===== src/rtl/seq_divider.sv =====
// Sequential restoring divider: N-bit dividend by D-bit divisor, one quotient bit per clock.
// Start/busy/done handshake with a divide-by-zero flag; results hold until the next accepted start.
module seq_divider #(
    parameter int N = 8,
    parameter int D = 4
) (
    input  logic         i_clk,
    input  logic         i_rst,
    input  logic         i_start,
    input  logic [N-1:0] i_dividend,
    input  logic [D-1:0] i_divisor,
    output logic         o_busy,
    output logic         o_done,
    output logic [N-1:0] o_quotient,
    output logic [D-1:0] o_remainder,
    output logic         o_div_by_zero
);

    localparam int CW = $clog2(N);

    typedef enum logic [1:0] {IDLE, RUN, DONE} state_t;

    state_t         r_state;
    logic [N-1:0]   r_dividend;
    logic [D-1:0]   r_divisor;
    logic [D:0]     r_rem;
    logic [N-1:0]   r_quo;
    logic [CW-1:0]  r_count;
    logic           r_busy;
    logic           r_done;
    logic           r_dbz;
    logic [N-1:0]   r_quotient;
    logic [D-1:0]   r_remainder;

    logic [D:0]     w_shift;
    logic [D:0]     w_diff;
    logic [D:0]     w_rem_next;
    logic           w_ge;
    logic [N-1:0]   w_quo_next;

    // One restoring step; the extra remainder bit keeps the compare from overflowing.
    assign w_shift    = {r_rem[D-1:0], r_dividend[r_count]};
    assign w_ge       = (w_shift >= {1'b0, r_divisor});
    assign w_diff     = w_shift - {1'b0, r_divisor};
    assign w_rem_next = w_ge ? w_diff : w_shift;
    assign w_quo_next = {r_quo[N-2:0], w_ge};

    always_ff @(posedge i_clk or posedge i_rst) begin
        if (i_rst) begin
            r_state     <= IDLE;
            r_dividend  <= '0;
            r_divisor   <= '0;
            r_rem       <= '0;
            r_quo       <= '0;
            r_count     <= '0;
            r_busy      <= 1'b0;
            r_done      <= 1'b0;
            r_dbz       <= 1'b0;
            r_quotient  <= '0;
            r_remainder <= '0;
        end else begin
            r_done <= 1'b0;
            case (r_state)
                IDLE, DONE: begin
                    if (i_start) begin
                        r_dividend <= i_dividend;
                        r_divisor  <= i_divisor;
                        r_rem      <= '0;
                        r_quo      <= '0;
                        r_dbz      <= 1'b0;
                        if (i_divisor == '0) begin
                            r_state     <= DONE;
                            r_done      <= 1'b1;
                            r_quotient  <= '1;
                            r_remainder <= '0;
                            r_dbz       <= 1'b1;
                        end else begin
                            r_count <= CW'(N - 1);
                            r_busy  <= 1'b1;
                            r_state <= RUN;
                        end
                    end else if (r_state == DONE) begin
                        r_state <= IDLE;
                    end
                end
                RUN: begin
                    r_rem <= w_rem_next;
                    r_quo <= w_quo_next;
                    // Last bit: publish results on the same edge that enters DONE.
                    if (r_count == '0) begin
                        r_state     <= DONE;
                        r_busy      <= 1'b0;
                        r_done      <= 1'b1;
                        r_quotient  <= w_quo_next;
                        r_remainder <= w_rem_next[D-1:0];
                    end else begin
                        r_count <= r_count - 1'b1;
                    end
                end
                default: r_state <= IDLE;
            endcase
        end
    end

    assign o_busy        = r_busy;
    assign o_done        = r_done;
    assign o_quotient    = r_quotient;
    assign o_remainder   = r_remainder;
    assign o_div_by_zero = r_dbz;

endmodule


===== config.mk =====
export PLATFORM = ihp-sg13g2
export DESIGN_NAME = seq_divider
export DESIGN_NICKNAME = d
export VERILOG_FILES = /design/src/rtl/seq_divider.sv
export SDC_FILE = /design/constraint.sdc
export NUM_CORES = 1
export LEC_CHECK = 0
export ABC_AREA = 1
export BUFFER_PORTS_ARGS = -buffer_cell sg13g2_buf_4
export CAP_MARGIN = 25
export CORE_MARGIN = 20
export CORE_UTILIZATION = 51
export CTS_CLUSTER_SIZE = 7
export DETAILED_ROUTE_END_ITERATION = 16
export GPL_TIMING_DRIVEN = 0
export PLACE_DENSITY = 0.78
export SYNTH_ARGS = -nofsm -noshare
export SYNTH_HDL_FRONTEND = slang
export SYNTH_SLANG_ARGS = --single-unit

===== constraint.sdc =====
create_clock -name i_clk -period 1.2 [get_ports i_clk]
set_input_delay 0.12 -clock i_clk [delete_from_list [all_inputs] [get_ports i_clk]]
set_output_delay 0.12 -clock i_clk [all_outputs]
set_load 0.1 [all_outputs]

==> Yosys cells after proc, flatten, opt, wreduce, memory -nomap -nowiden <==
Cells that the tools add are included.
{ "op_classes": {"n_reduce_logical": 11, "n_lt_le_gt_ge": 2, "mux": 32, "n_addsub": 2, "eq_ne": 8} }
{ "ops": {"columns": ["cell", "count"], "rows": [
  ["$mux 8", 3],
  ["$mux 4", 5],
  ["$pmux 4 s2", 2],
  ["$pmux 8 s2", 1],
  ["$pmux 7 s2", 1],
  ["$reduce_and 4->1", 3],
  ["$ne 2x2->1 const B", 5],
  ["$mux 3", 3],
  ["$mux 2", 4],
  ["$mux 1", 7],
  ["$mux 7", 1],
  ["$pmux 3 s2", 1],
  ["$reduce_and 2->1", 3],
  ["$ge 5x4->1", 1],
  ["$logic_not 4->1", 1],
  ["$lt 3x4->1 const B", 1],
  ["$pmux 1 s2", 2],
  ["$pmux 2 s2", 1],
  ["$sub 4x4->4", 1],
  ["$bmux 1 s3", 1],
  ["$logic_not 3->1", 1],
  ["$ne 3x3->1 const B", 1],
  ["$sub 3x1->3 const B", 1],
  ["$eq 2x1->1 const B", 1],
  ["4 further kinds", 4]
]} }
{ "word_totals": {"wordCells": 66, "register_bits": 43, "inputBits": 15} }

==> Depth between registers and ports, before layout <==
Gate-level depths: netlist (run 1).
{ "depth": {"ltp_word": 6, "ltp_mapped": 17, "mapped_depth_nobuf": 17} }

==> Worst setup path after synthesis (run 1) <==
OpenSTA, ideal clock, no wires.
{ "synth_timing": {"path_type": "flip-flop to flip-flop", "from": "reg r_count[2]", "to": "reg r_remainder[3], in the netlist o_remainder[3]", "stages_incl_launch_ff": 17, "required_time_ns": 1.081, "slack_ns": -0.029, "synth_period_minus_slack_ns": 1.229, "t_arrival_ns": 1.110, "cell_sequence": "dfrbpq_1 -> nand2_1 -> nand2_1 -> nand3_1 -> nand2_2 -> nand2_2 -> nand2_2 -> nand2_2 -> nand2_2 -> nand2_2 -> nand2_2 -> nand2_2 -> nor2_2 -> nand2_1 -> nand2_1 -> nand2_2 -> nand2_2"} }
{ "synth_between": {"elab_chain_len": 6} }
{ "synth_rtl": {"columns": ["element", "line", "rtl"], "rows": [
  ["start: declaration", "28", "logic [CW-1:0] r_count;"],
  ["start signal: assignment", "78", "r_count <= CW'(N - 1);"],
  ["start signal: assignment", "97", "r_count <= r_count - 1'b1;"],
  ["$bmux 1 s3", "42", "assign w_shift = {r_rem[D-1:0], r_dividend[r_count]};"],
  ["$mux 1 (implied by the code)", "42", null],
  ["$sub 4x4->4 or $ge 5x4->1 (tied branches)", "44, 43", null],
  ["$mux 4", "45", "assign w_rem_next = w_ge ? w_diff : w_shift;"],
  ["$mux 4", "90", "if (r_count == '0) begin"],
  ["$pmux 4 s2", "63", "case (r_state)"],
  ["end signal: assignment", "95", "r_remainder <= w_rem_next[D-1:0];"],
  ["end: declaration", "33", "logic [D-1:0] r_remainder;"]
]} }
Parallel ways exist; a longest one is shown, timed or not. The select of a mux whose other input is x is not followed.
A chain may end at the register's enable or synchronous reset.

==> Worst setup path in the final report (run 1) <==
Ends and elaborated chain as after synthesis.

==> flow_summary_export.csv, run 1 <==
group,metric,value,unit
status,status,"finished, violations left",
status,violations,"negative setup slack",
timing,drv_fanout,0,
synthesis,synth_comb_area_leader,"simple AND/OR/NAND/NOR gates",
synthesis,synth_area,0.00359,sq mm
routing,vias,1592,
cts,h-tree-depth,3,
floorplan,num_rows,21,
synthesis,synth_top_area_share,58.7,%
placed_design,post-place-cells,258,
timing,post-route-min-period,1.33,ns
synthesis,synth-xor-area-share,1.62,%
critical_path,critPathKind,"reg2reg",
routing,firstDrtPassIters,4,
placed_design,dp_hpwl,4630,microns
floorplan,coreArea,0.00663,sq mm
critical_path,rr_startpoint,"r_count[2]$_DFFE_PP0P_",
global_route,grt_pass1_wl,10600,microns
placed_design,port_buffers,29,
power_and_ir_drop,intPower,4.36,mW
routing,wl_metal2,3420,microns
timing,setup_viol,9,
floorplan,ios,30,
global_route,grt.total_usage,6.07,%
global_route,metal2_usage,15.3,%
critical_path,crit_chain,"nand2_1 -> nand3_1 -> nand3_1 -> nand2_2 -> nand2_2 -> nand2_2 -> nand2_2 -> nand2_2 -> nand2_2 -> nand2_2 -> buf_1 -> nand4_1 -> nand2_2 -> nand2_2 -> nand2_2",
cts,hold_buffers,0,
power_and_ir_drop,p_leak,163,nW
cts,clk_latency,0.22,ns
routing,wl_metal4,113,microns
synthesis,synth_mux_area_share,2.53,%
critical_path,critPathMostFrequentCell,"nand2_2",
synthesis,syn-instance-count,214,
routing,wl_per_cell,21.9,microns
global_route,first_global_vias,1684,
placed_design,pre_cts_ws,-0.371,ns
timing,rsz0062_at_grt,"yes",
power_and_ir_drop,pwr-share-seq,45.1,%
placed_design,gp_congestion,0.474,
synthesis,syn_avg_cell_area,16.8,sq um
floorplan,initial_core_util,54.1,%
layout,drive_above_1_share,24.9,%
global_route,use_metal4,0,%
global_route,grt_max_degree,9,
synthesis,synth-seq-area-share,58.7,%
floorplan,chipWidth,124,microns
routing,drt_iter0_drc,70,
timing,hold_viol,0,
routing,wl_metal3,2790,microns
cts,clockRootBuffer,"buf_4",
power_and_ir_drop,power.switching,2.58,mW
global_route,grt_antenna_before_repair,0,
cts,cts_buffer_depth,2,
cts,clkSlewWorstSetupHoldPaths,0.05,ns
timing,tightest_slew,0.357,ns
timing,clock_skew,0.00674,ns
synthesis,yosys-top-cells-area,"dfrbpq_1, nand2_1, a21oi_1, inv_1, o21ai_1",
flow_run,maxCapViolCount,0,
timing,fmax,754,MHz
critical_path,cp_slowest_cell,"dfrbpq_2",
synthesis,yosysWarningCount,1,
critical_path,critPathRequiredTime,1.31,ns
synthesis,yosysMostFrequentCell,"dfrbpq_1",
min_path,worstHoldStart,"i_dividend[7]",
timing,drv_slew,0,
layout,diodes,0,
critical_path,path_buf_inv,1,
power_and_ir_drop,ir_worst_vdd,9350,uV
power_and_ir_drop,power_frac_clock,8.9,%
layout,instances_no_fill,289,
floorplan,num_tap_cells,0,
critical_path,critPathCaptureType,"register",
critical_path,worst-endpoint-arrival,1.44,ns
layout,layout.nets,301,
synthesis,ys_types,23,
floorplan,dieArea,0.0153,sq mm
cts,cts_buffers,9,
critical_path,startpoint_type,"register",
routing,ant_nets,0,
synthesis,synthTopCellsByCount,"dfrbpq_1, nand2_1, inv_1",
critical_path,cp_max_fo,7,
synthesis,synth_top_flop_cell,"dfrbpq_1",
critical_path,slowest_delay,0.25,ns
cts,cts_tree,"built",
floorplan,fp.dieH,124,microns
global_route,grt-ovfl-total,0,
min_path,hp-class,"in2reg",
timing,finalCritPeriodShare,111,%
synthesis,synthSimpleGateAreaFrac,19.1,%
routing,finalWirelength,6320,microns
timing,totalNegativeSetupSlack,-0.987,ns
critical_path,crit_start,"r_count[2]$_DFFE_PP0P_",
global_route,grt_most_used_layer,"Metal2",
critical_path,crit_family,"simple AND/OR/NAND/NOR gates",
routing,route.detailed.drc,0,
layout,area_delta_synth_final,25.1,%
cts,clock-sinks,43,
power_and_ir_drop,pwr-share-comb,46.0,%
global_route,gr-usage-metal3,9.66,%
timing,setup_slack,-0.127,ns
timing,relSlewSlack,85.7,%
synthesis,synth-compound-area-share,11.8,%
synthesis,synth-seq-cells,43,
synthesis,synth_fp_nets,229,
power_and_ir_drop,powerDensity,1550,mW/mm^2
synthesis,synth_top_cell_by_area,"dfrbpq_1",
routing,via_per_inst,5.51,
power_and_ir_drop,sw_frac_of_total,37.2,%
flip-flops by register name, indices dropped and copies added, names as in the netlist:
signal         flops
o_busy             1
o_remainder        4
o_div_by_zero      1
r_rem              4
r_count            3
r_dividend         8
o_quotient         8
o_done             1
r_state            2
r_quo              7
r_divisor          4
final cells by class:
class | count | area (sq um)
Buffer | 6 | 47.2
Clock buffer | 9 | 131
Clock inverter | 5 | 27.2
Fill cell | 327 | 2140
Inverter | 31 | 183
Multi-Input combinational cell | 134 | 1290
Sequential cell | 43 | 2110
Timing Repair Buffer | 61 | 704
routing by layer:
metal,vias up,part of all wire (%)
Metal1,865,-
Metal2,699,54
Metal3,28,44
Metal4,0,1.8
Metal5,-,0
worst paths after layout:
check                      slack, ns                          to  cells after the start
setup / recovery               -0.13  o_remainder[3]$_DFFE_PP0P_                     15
hold / removal                  0.07   r_dividend[7]$_DFFE_PP0P_                      3
setup reg to reg               -0.13  o_remainder[3]$_DFFE_PP0P_                     15
hold reg to reg                 0.30        r_quo[6]$_DFFE_PP0P_                      2
max in group asynchronous       0.36   r_dividend[5]$_DFFE_PP0P_                      5
min in group asynchronous       0.28        r_rem[1]$_DFFE_PP0P_                      3
what timing repair did:
item	4_1_cts	5_1_grt
gates resized for setup	14	7
pin swaps	9	2
setup endpoints to repair	19	18
setup buffers	17	2
power by group through the flow:
stage | registers (mW) | clock network (mW) | logic (mW)
after floorplan | 3.83 | 0 | 1.37
after global placement | 3.14 | 0 | 2.66
after detailed placement | 3.15 | 0 | 2.79
after CTS | 3.13 | 0.629 | 3.09
after global routing | 3.19 | 0.682 | 3.47
final | 3.13 | 0.615 | 3.19
logic make-up after synthesis:
kind of cell | count (synthesis)
xor+xnor | 4
flops | 43
simple gates | 82
buf+inv | 37
compound gates | 43
mux | 5
cell usage in the layout (no fill, tap or decap), types with 8 or more instances in the layout:
cell	n
nand2_2	14
nand3_1	8
buf_1	32
nand2_1	32
a21oi_1	18
dfrbpq_1	42
o21ai_1	14
a21o_1	8
nor2_1	14
buf_4	38
inv_1	30
through the flow:
stage / utilization (%) / power, mW / instance area, sq um / hold WS [ns]
final: 67.7 / 6.94 / 4490 / 0.0688
after global routing: 67.7 / 7.34 / 4490 / 0.0482
after CTS: 67.0 / 6.85 / 4440 / 0.0604
after detailed placement: 62.1 / 5.95 / 4120 / 0.283
after global placement: 60.5 / 5.80 / 4010 / 0.278
after floorplan: - / 5.20 / 3590 / 0.234
worst register-to-register path: cells and delay by family (launching register included):
kind / cells / stage delay [ns]
buffers and inverters: 1 / 0.08
DFF: 1 / 0.25
and+or+nand+nor: 14 / 0.90
No activity file was read; power rests on OpenSTA's default activity.
==> inputs of run 2 (changes only) <==
--- a/config.mk
+++ b/config.mk
@@ -8,8 +8,11 @@
 export ABC_AREA = 1
 export BUFFER_PORTS_ARGS = -buffer_cell sg13g2_buf_4
 export CAP_MARGIN = 25
+export CELL_PAD_IN_SITES_DETAIL_PLACEMENT = 1
+export CELL_PAD_IN_SITES_GLOBAL_PLACEMENT = 2
+export CORE_ASPECT_RATIO = 2
 export CORE_MARGIN = 20
-export CORE_UTILIZATION = 51
+export CORE_UTILIZATION = 34
 export CTS_CLUSTER_SIZE = 7
 export DETAILED_ROUTE_END_ITERATION = 16
 export GPL_TIMING_DRIVEN = 0
==> run 2 against run 1 <==
Against the previous run:
- the run still ends with negative setup slack unresolved
- design area is 2.5% higher
- first-iteration DRC count is 1.4% higher
- clock power rose by 58%
- die area is 36% higher
- largest power group unchanged
- global-route usage shrank 0.75 points
- via count is 1.2% higher
- register-to-register slack lost 0.04 ns
- fmax fell by 2.7%
==> flow_summary_export.csv, run 2 (synthesis gave the netlist of run 1 again) <==
group,metric,value,unit
placed_design,gp_congestion,0.472,
timing,post-route-min-period,1.36,ns
timing,finalCritPeriodShare,114,%
placed_design,port_buffers,29,
timing,totalNegativeSetupSlack,-1.57,ns
timing,hold_viol,0,
power_and_ir_drop,power.switching,2.72,mW
global_route,grt_antenna_before_repair,0,
cts,h-tree-depth,3,
critical_path,startpoint_type,"register",
timing,relSlewSlack,84.3,%
layout,layout.nets,303,
global_route,first_global_vias,1687,
floorplan,initial_core_util,35.6,%
power_and_ir_drop,sw_frac_of_total,36.8,%
floorplan,dieArea,0.0209,sq mm
power_and_ir_drop,power_frac_clock,13.1,%
critical_path,critPathRequiredTime,1.26,ns
critical_path,worst-endpoint-arrival,1.42,ns
power_and_ir_drop,finalPower,7.39,mW
placed_design,dp_hpwl,5540,microns
timing,drv_fanout,0,
critical_path,r2r_end,"o_remainder[1]$_DFFE_PP0P_",
cts,clkSlewWorstSetupHoldPaths,0.03,ns
min_path,hp-class,"in2reg",
cts,cts_buffers,9,
critical_path,regToRegSetupSlack,-0.16,ns
layout,drive_above_1_share,27.0,%
floorplan,fp.dieH,185,microns
layout,instances_no_fill,293,
routing,wl_metal2,4650,microns
layout,final_common_cell,"dfrbpq_1",
routing,ant_nets,0,
routing,via_per_inst,5.50,
routing,finalWirelength,7340,microns
floorplan,chipWidth,113,microns
power_and_ir_drop,pwr-share-seq,42.5,%
placed_design,post-place-cells,256,
timing,fmax,733,MHz
floorplan,ios,30,
cts,cts_tree,"built",
routing,firstDrtPassIters,4,
critical_path,crit_path_end,"o_remainder[1]$_DFFE_PP0P_",
cts,clk_latency,0.18,ns
global_route,grt_max_degree,9,
critical_path,r2r_cells,17,
power_and_ir_drop,p_leak,339,nW
timing,clock_skew,0.00355,ns
layout,layout_common_cells,"dfrbpq_1, buf_1, buf_4",
floorplan,num_rows,37,
power_and_ir_drop,intPower,4.67,mW
layout,diodes,0,
timing,drv_slew,0,
layout,area_delta_synth_final,28.2,%
critical_path,rr_startpoint,"r_count[2]$_DFFE_PP0P_",
routing,wl_metal4,111,microns
cts,clockRootBuffer,"buf_8",
power_and_ir_drop,powerDensity,1610,mW/mm^2
routing,wl_per_cell,25.1,microns
status,violations,"negative setup slack",
timing,whs,0.124,ns
cts,hold_buffers,0,
floorplan,coreArea,0.0101,sq mm
cts,cts_buffer_depth,2,
cts,clock-sinks,43,
critical_path,crit_start,"r_count[2]$_DFFE_PP0P_",
routing,drt_iter0_drc,71,
power_and_ir_drop,ir_worst_vdd,11900,uV
layout,n_fill_cell,717,
layout,final-seq-area,0.00211,sq mm
global_route,grt.total_usage,5.32,%
critical_path,cp_max_fo,7,
flow_run,maxCapViolCount,0,
layout,multi_input_area,0.00132,sq mm
critical_path,critPathCaptureType,"register",
timing,tightest_slew,0.393,ns
layout,fin_util,45.7,%
timing,setup_slack,-0.164,ns
critical_path,critPathKind,"reg2reg",
global_route,grt-ovfl-total,0,
floorplan,num_tap_cells,0,
routing,route.detailed.drc,0,
status,status,"finished, violations left",
global_route,grt_pass1_wl,11600,microns
power_and_ir_drop,pwr-share-comb,44.4,%
routing,wl_metal3,2580,microns
timing,setup_viol,14,
routing,vias,1611,
timing,rsz0062_at_grt,"yes",
[run 2: worst max-delay path, stage by stage (launching register included)]
cell and delay, ns:
dfrbpq_2 0.24, inv_4 0.06, nand2b_1 0.06, nand2_1 0.04, nand3_1 0.09, nand2_2 0.05
nand2_2 0.06, nand2_2 0.04, nand2_2 0.06, nand2_2 0.05, nand2_2 0.05, nand2_2 0.05
nand2_2 0.08, nor2_2 0.12, nand2_2 0.07, nand2_2 0.05, inv_2 0.04, a21oi_2 0.05
[run 2: per-stage QoR]
step	cell area [sq um]	setup slack, ns
floorplan	3590	0.00847
global placement	4010	-0.316
detailed placement	4100	-0.454
CTS	4550	-0.168
global route	4600	-0.310
finish	4600	-0.164
[run 2: power by group through the flow]
stage / clock [mW] / combinational (mW) / sequential [mW]
floorplan: 0 / 1.37 / 3.83
global placement: 0 / 2.73 / 3.15
detailed placement: 0 / 2.84 / 3.16
CTS: 0.988 / 3.19 / 3.15
global route: 1.04 / 3.58 / 3.20
finish: 0.969 / 3.28 / 3.14
[run 2: cell type report]
class | count | area share (%)
Clock buffer | 11 | 4.93
Timing Repair Buffer | 63 | 15.1
Sequential cell | 43 | 45.8
Multi-Input combinational cell | 134 | 28.6
Inverter | 31 | 3.94
Buffer | 6 | 0.986
Clock inverter | 5 | 0.592
[run 2: routing by layer]
layer	up-vias	share of wire [%]	global-route usage [%]
Metal1	877	-	-
Metal2	720	63	16.3
Metal3	14	35	6.32
Metal4	0	1.5	0
Metal5	-	0	0
[run 2: how the worst min path moves through the flow]
stage                                          from                         to  slack [ns]  cells past startpoint
after floorplan                       i_dividend[0]  r_dividend[0]$_DFFE_PP0P_        0.23                      2
after global placement         r_quo[6]$_DFFE_PP0P_       r_quo[6]$_DFFE_PP0P_        0.28                      2
after detailed placement  r_dividend[3]$_DFFE_PP0P_  r_dividend[3]$_DFFE_PP0P_        0.29                      2
after CTS                             i_dividend[5]  r_dividend[5]$_DFFE_PP0P_        0.12                      3
after global routing                  i_dividend[3]  r_dividend[3]$_DFFE_PP0P_        0.11                      3
final                                  i_divisor[3]   r_divisor[3]$_DFFE_PP0P_        0.12                      3
[run 2: what timing repair did]
action                                  CTS  global route
endpoints found under the setup margin   19            18
setup buffers                            18             3
pin swaps                                 7             7
gates resized for setup                  19             6
